===== config.mk =====
export PLATFORM = asap7
export DESIGN_NAME = muldiv_sequencer
export DESIGN_NICKNAME = d
export VERILOG_FILES = /design/src/rtl/mips_pkg.sv /design/src/rtl/muldiv_abs.sv /design/src/rtl/muldiv_sequencer.sv
export SDC_FILE = /design/constraint.sdc
export NUM_CORES = 1
export LEC_CHECK = 0
export ABC_AREA = 1
export BUFFER_PORTS_ARGS = -buffer_cell BUFx2_ASAP7_75t_R
export CAP_MARGIN = 20
export CORE_AREA = 1 1 42.6 42.8
export CORNER = TC
export CTS_CLUSTER_DIAMETER = 50
export DETAILED_ROUTE_END_ITERATION = 16
export DIE_AREA = 0 0 43.6 43.8
export PLACE_DENSITY = 0.41
export REMOVE_ABC_BUFFERS = 1
export SLEW_MARGIN = 20
export SYNTH_ARGS = -nofsm -noshare
export SYNTH_HDL_FRONTEND = slang
export SYNTH_HIERARCHICAL = 1
export SYNTH_MINIMUM_KEEP_SIZE = 0
export SYNTH_SLANG_ARGS = --single-unit

===== constraint.sdc =====
# times in ps, capacitances in fF
create_clock -name clk -period 1058 [get_ports clk]
set_clock_uncertainty 10 [all_clocks]
set_input_delay 264.5 -clock clk [delete_from_list [all_inputs] [get_ports clk]]
set_output_delay 264.5 -clock clk [all_outputs]
set_load 1 [all_outputs]

===== src/rtl/mips_pkg.sv =====
// Shared types and constants for the MIPS execute-stage units.
package mips_pkg;

    localparam int unsigned MULDIV_WIDTH = 32;

    // Divide-by-zero LO result; wide enough for any supported WIDTH, truncated at use.
    localparam logic [63:0] DIV0_LO = '1;

    typedef enum logic [1:0] {
        IDLE = 2'd0,
        RUN  = 2'd1,
        FIX  = 2'd2
    } state_t;

endpackage


===== src/rtl/muldiv_abs.sv =====
// Conditional two's-complement negate: gives |x| when negate is the operand sign,
// or applies a result sign when negate is the sign rule.
module muldiv_abs #(
    parameter int unsigned W = 32
) (
    input  logic [W-1:0] value,
    input  logic         negate,
    output logic [W-1:0] result_c
);

    assign result_c = negate ? (~value + W'(1)) : value;

endmodule


===== src/rtl/muldiv_sequencer.sv =====
// Iterative MULT/MULTU/DIV/DIVU sequencer with two-lane issue arbitration and
// architectural HI/LO; one operand bit per cycle, signs applied in a final FIX cycle.
module muldiv_sequencer
    import mips_pkg::*;
#(
    parameter int unsigned WIDTH = MULDIV_WIDTH
) (
    input  logic             clk,
    input  logic             reset,
    input  logic             start0E,
    input  logic             start1E,
    input  logic             div0E,
    input  logic             div1E,
    input  logic             sgn0E,
    input  logic             sgn1E,
    input  logic [WIDTH-1:0] srca0E,
    input  logic [WIDTH-1:0] srcb0E,
    input  logic [WIDTH-1:0] srca1E,
    input  logic [WIDTH-1:0] srcb1E,
    input  logic             cancelE,
    input  logic             hi_we,
    input  logic             lo_we,
    input  logic [WIDTH-1:0] wdata,
    output logic             start_multE,
    output logic             busy_multE,
    output logic             reject1E,
    output logic             done,
    output logic [WIDTH-1:0] hi,
    output logic [WIDTH-1:0] lo
);

    localparam int unsigned CW = (WIDTH > 1) ? $clog2(WIDTH) : 1;
    localparam int unsigned W2 = 2 * WIDTH;
    localparam logic [CW-1:0] LAST = CW'(WIDTH - 1);

    state_t           state, stateNext;
    logic             accept;
    logic [CW-1:0]    cnt;
    logic             opDiv, negA, negB, divZero;
    logic [WIDTH-1:0] opnd, rawA;
    logic [W2-1:0]    acc, accNext;

    // Lane 0 is older in program order, so it wins a same-cycle issue
    logic             selDiv, selSgn, selNegA, selNegB;
    logic [WIDTH-1:0] selA, selB, magA, magB;

    assign selDiv  = start0E ? div0E  : div1E;
    assign selSgn  = start0E ? sgn0E  : sgn1E;
    assign selA    = start0E ? srca0E : srca1E;
    assign selB    = start0E ? srcb0E : srcb1E;
    assign selNegA = selSgn & selA[WIDTH-1];
    assign selNegB = selSgn & selB[WIDTH-1];

    muldiv_abs #(.W(WIDTH)) uAbsA (.value(selA), .negate(selNegA), .result_c(magA));
    muldiv_abs #(.W(WIDTH)) uAbsB (.value(selB), .negate(selNegB), .result_c(magB));

    always_comb begin
        stateNext   = state;
        accept      = 1'b0;
        start_multE = 1'b0;
        reject1E    = 1'b0;
        case (state)
            IDLE: begin
                accept      = start0E | start1E;
                start_multE = accept;
                reject1E    = start0E & start1E;
                if (accept) stateNext = RUN;
            end
            RUN: begin
                if (cancelE)          stateNext = IDLE;
                else if (cnt == LAST) stateNext = FIX;
            end
            FIX:     stateNext = IDLE;
            default: stateNext = IDLE;
        endcase
    end

    always_ff @(posedge clk or negedge reset) begin
        if (!reset) state <= IDLE;
        else        state <= stateNext;
    end

    // One shift-add step (multiply) or one restoring step (divide) per RUN cycle
    logic [WIDTH:0] mulSum, remShift;
    logic           remFits;

    always_comb begin
        mulSum   = {1'b0, acc[W2-1:WIDTH]} + (acc[0] ? {1'b0, opnd} : '0);
        remShift = {acc[W2-1:WIDTH], acc[WIDTH-1]};
        remFits  = remShift >= {1'b0, opnd};
        if (opDiv) begin
            if (remFits) accNext = {WIDTH'(remShift - {1'b0, opnd}), acc[WIDTH-2:0], 1'b1};
            else         accNext = {remShift[WIDTH-1:0], acc[WIDTH-2:0], 1'b0};
        end else begin
            accNext = {mulSum, acc[WIDTH-1:1]};
        end
    end

    logic [W2-1:0]    prodS;
    logic [WIDTH-1:0] quoS, remS, hiFix, loFix;

    muldiv_abs #(.W(W2))    uFixProd (.value(acc),              .negate(negA ^ negB), .result_c(prodS));
    muldiv_abs #(.W(WIDTH)) uFixQuo  (.value(acc[WIDTH-1:0]),   .negate(negA ^ negB), .result_c(quoS));
    muldiv_abs #(.W(WIDTH)) uFixRem  (.value(acc[W2-1:WIDTH]),  .negate(negA),        .result_c(remS));

    always_comb begin
        hiFix = prodS[W2-1:WIDTH];
        loFix = prodS[WIDTH-1:0];
        if (opDiv) begin
            hiFix = divZero ? rawA : remS;
            loFix = divZero ? WIDTH'(DIV0_LO) : quoS;
        end
    end

    // Multiply seeds acc with |b| and adds |a|; divide seeds acc with |a| and trials |b|
    always_ff @(posedge clk or negedge reset) begin
        if (!reset) begin
            cnt        <= '0;
            opDiv      <= 1'b0;
            negA       <= 1'b0;
            negB       <= 1'b0;
            divZero    <= 1'b0;
            opnd       <= '0;
            rawA       <= '0;
            acc        <= '0;
            hi         <= '0;
            lo         <= '0;
            busy_multE <= 1'b0;
            done       <= 1'b0;
        end else begin
            busy_multE <= (stateNext != IDLE);
            done       <= (state == FIX) && !cancelE;
            case (state)
                IDLE: begin
                    if (hi_we) hi <= wdata;
                    if (lo_we) lo <= wdata;
                    if (accept) begin
                        cnt     <= '0;
                        opDiv   <= selDiv;
                        negA    <= selNegA;
                        negB    <= selNegB;
                        divZero <= (selB == '0);
                        rawA    <= selA;
                        opnd    <= selDiv ? magB : magA;
                        acc     <= {WIDTH'(0), (selDiv ? magA : magB)};
                    end
                end
                RUN: begin
                    acc <= accNext;
                    cnt <= cnt + CW'(1);
                end
                FIX: begin
                    if (!cancelE) begin
                        hi <= hiFix;
                        lo <= loFix;
                    end
                end
                default: ;
            endcase
        end
    end

endmodule


==> out/metrics.cfg <==
[critical_path]
r2r_slack_ps=474
critPathMostFrequentCell=BUFx2
critPathCaptureType=output port
worstPathMaxFanout=55
critical_path_arrival_ps=576
r2r-start=negB
timing.rr.end=lo[18]
start_kind=input port
slowest_delay_ps=67
crit_type=input port to output port
crit_family=buffers and inverters
cp.buffers_inverters=3
critPathRequiredTime_ps=784
slowest_stage=INVx3
cp_cell_sequence=BUFx2 -> NOR2x1 -> OR3x1 -> INVx3 -> BUFx2
r2r_cells=10

[floorplanning]
die_y_microns=43.8
coreArea_sq_um=1730
pin_count=239
die_w_microns=43.6
die_area_sq_um=1910
initial_core_util=0.248
rows=154

[route]
drtIter0Drc=513
highest_layer=M5
vias=34500
post_drt_wl_per_cell_microns=3.46
drc_errors=0
drt-m2-wl_microns=7030
firstDrtPassIters=4
ant_nets=0
vias_per_cell=7.60
route.m3.wl_microns=7460
totalWireLength_microns=15700
route.m4.wl_microns=910

[sta]
timing.hold.ws_ps=48.0
slew_violations=0
rsz0062_at_grt=no
hold_viol=0
setup-tns-final_ps=0
min_period_ps=851
setup_viol=0
period_share=0.804
worstMarginPinSlew_ps=276
fmax_mhz=1180
relSlewSlack=0.138

[final_layout]
diodes=0
drive_gt1_frac=0.229
areaGrowthSynthToFinish_pct=7.60
final_nets=4318

[synth]
netlist_area_sq_um=429
synth.area.top_cells=DFFASRHQNx1 (18%), NOR2x1 (11%), NAND2x1 (9.9%)
synth_seq_cells=205
synth_top_area_frac=0.181
yosys_warnings=37
yosys_most_used_dff=DFFASRHQNx1
synthArstFlopShare=1.00
synth_seq_area_share=0.181
synthTopCellsByCount=NOR2x1 (555), NAND2x1 (486), INVx1 (460)
synth_top_area_cell=DFFASRHQNx1
syn_inst=3839
synth.most_common_cell=NOR2x1
ys_types=49
avgSynthCellArea_sq_um=0.112

[clocking]
cts_resized=0
cts_buffers=16
cts_max_path_buffers=3
cts_sinks=205
cts_setup_buffers=0
h-tree-depth=1
path_clk_slew_ps=16
ctsHoldBuffers=0
cts-root-buf=BUFx8
worstSkewPairLatency_ps=92
cts_tree=done

[placement]
dp_hpwl_microns=12600
gp_congestion=0.602
port_buffers=238

[global_routing]
grt_pass1_wl_microns=21600
grt_start_max_net_pins=80
grt_pass1_vias=30500
gr-usage-all-layers=0.0955
grt_overflow=0

[pwr]
power.density_cell_area_nw_per_um2=6340
p_leak_nw=325
worst_ir_drop_vdd_uv=2380

[run]
cap_violations=0

[min_path]
min-delay-start=hi[10]
hold_class=flop to flop
holdPathStages=1
holdPathEnd=hi[10]

[status]
status=finished, final reports clean

worst max-delay path by stage:
stage,from,end,slack [ps],cells past startpoint
floorplan,opDiv,acc[10],-97,5
global placement,start0E,acc[18],163,12
detailed placement,start0E,acc[18],163,12
CTS,start0E,start_multE,213,5
global route,start0E,start_multE,191,5
finish,start0E,start_multE,207,5
area by class of cell:
cell class / count / area [sq um]
clock buffer: 21 / 5.54
clock inverter: 7 / 0.714
fill: 8384 / 1270
inverter: 491 / 22.3
multi-input combinational: 2952 / 312
sequential: 205 / 77.7
tap: 386 / 11.3
tie: 205 / 8.97
timing repair buffer: 274 / 22.8
placed cells by master (no fill, tap or decap), types with 149 or more instances in the layout:
| master | netlist | layout |
|---|---|---|
| NAND2x1 | 486 | 486 |
| DFFASRHQNx1 | 205 | 205 |
| AND2x2 | 154 | 154 |
| BUFx2 | 139 | 239 |
| AOI21x1 | 255 | 255 |
| XOR2x2 | 149 | 149 |
| INVx1 | 460 | 451 |
| TIEHIx1 | 1 | 205 |
| OAI21x1 | 323 | 323 |
| NOR2x1 | 555 | 555 |
| AO21x1 | 456 | 455 |
kinds of logic (layout without fill, tap and decap cells):
group	Yosys count	in the layout	share of synthesized area
compound gates	1246	1246	0.311
xor+xnor	232	232	0.0874
fa+ha+maj	7	7	0.00248
buf+inv	681	793	0.0910
flops	205	205	0.181
other cells	1	205	0.000102
simple gates	1467	1467	0.326
stage by stage:
step,power [W],worst slack (ps),instance area [sq um],cells,util
global route,0.00304,191,461,4541,0.267
CTS,0.00292,213,459,4536,0.266
global placement,0.00270,163,453,4506,0.262
floorplan,0.00233,-97.3,421,3853,-
finish,0.00293,207,461,4541,0.267
detailed placement,0.00270,163,453,4508,0.262
metal layers:
metal / vias up / track usage
M6: 0 / 0
M7: - / 0
M5: 0 / 0.0121
M2: 20000 / 0.241
M4: 198 / 0.0172
M3: 1500 / 0.193
M1: 12800 / -
where the power goes:
part / switching (W) / internal (W)
Clock: 0.000103 / 0.000113
Combinational: 0.00137 / 0.000875
Sequential: 0.000116 / 0.000345
Total: 0.00159 / 0.00133
flip-flops by register name, summed over array words and instances (netlist names):
| signal | cells |
|---|---|
| done | 1 |
| state | 2 |
| opDiv | 1 |
| rawA | 32 |
| hi | 32 |
| negB | 1 |
| opnd | 32 |
| busy_multE | 1 |
| divZero | 1 |
| lo | 32 |
| negA | 1 |
| acc | 64 |
| cnt | 5 |
No activity file was read; power rests on OpenSTA's default activity.
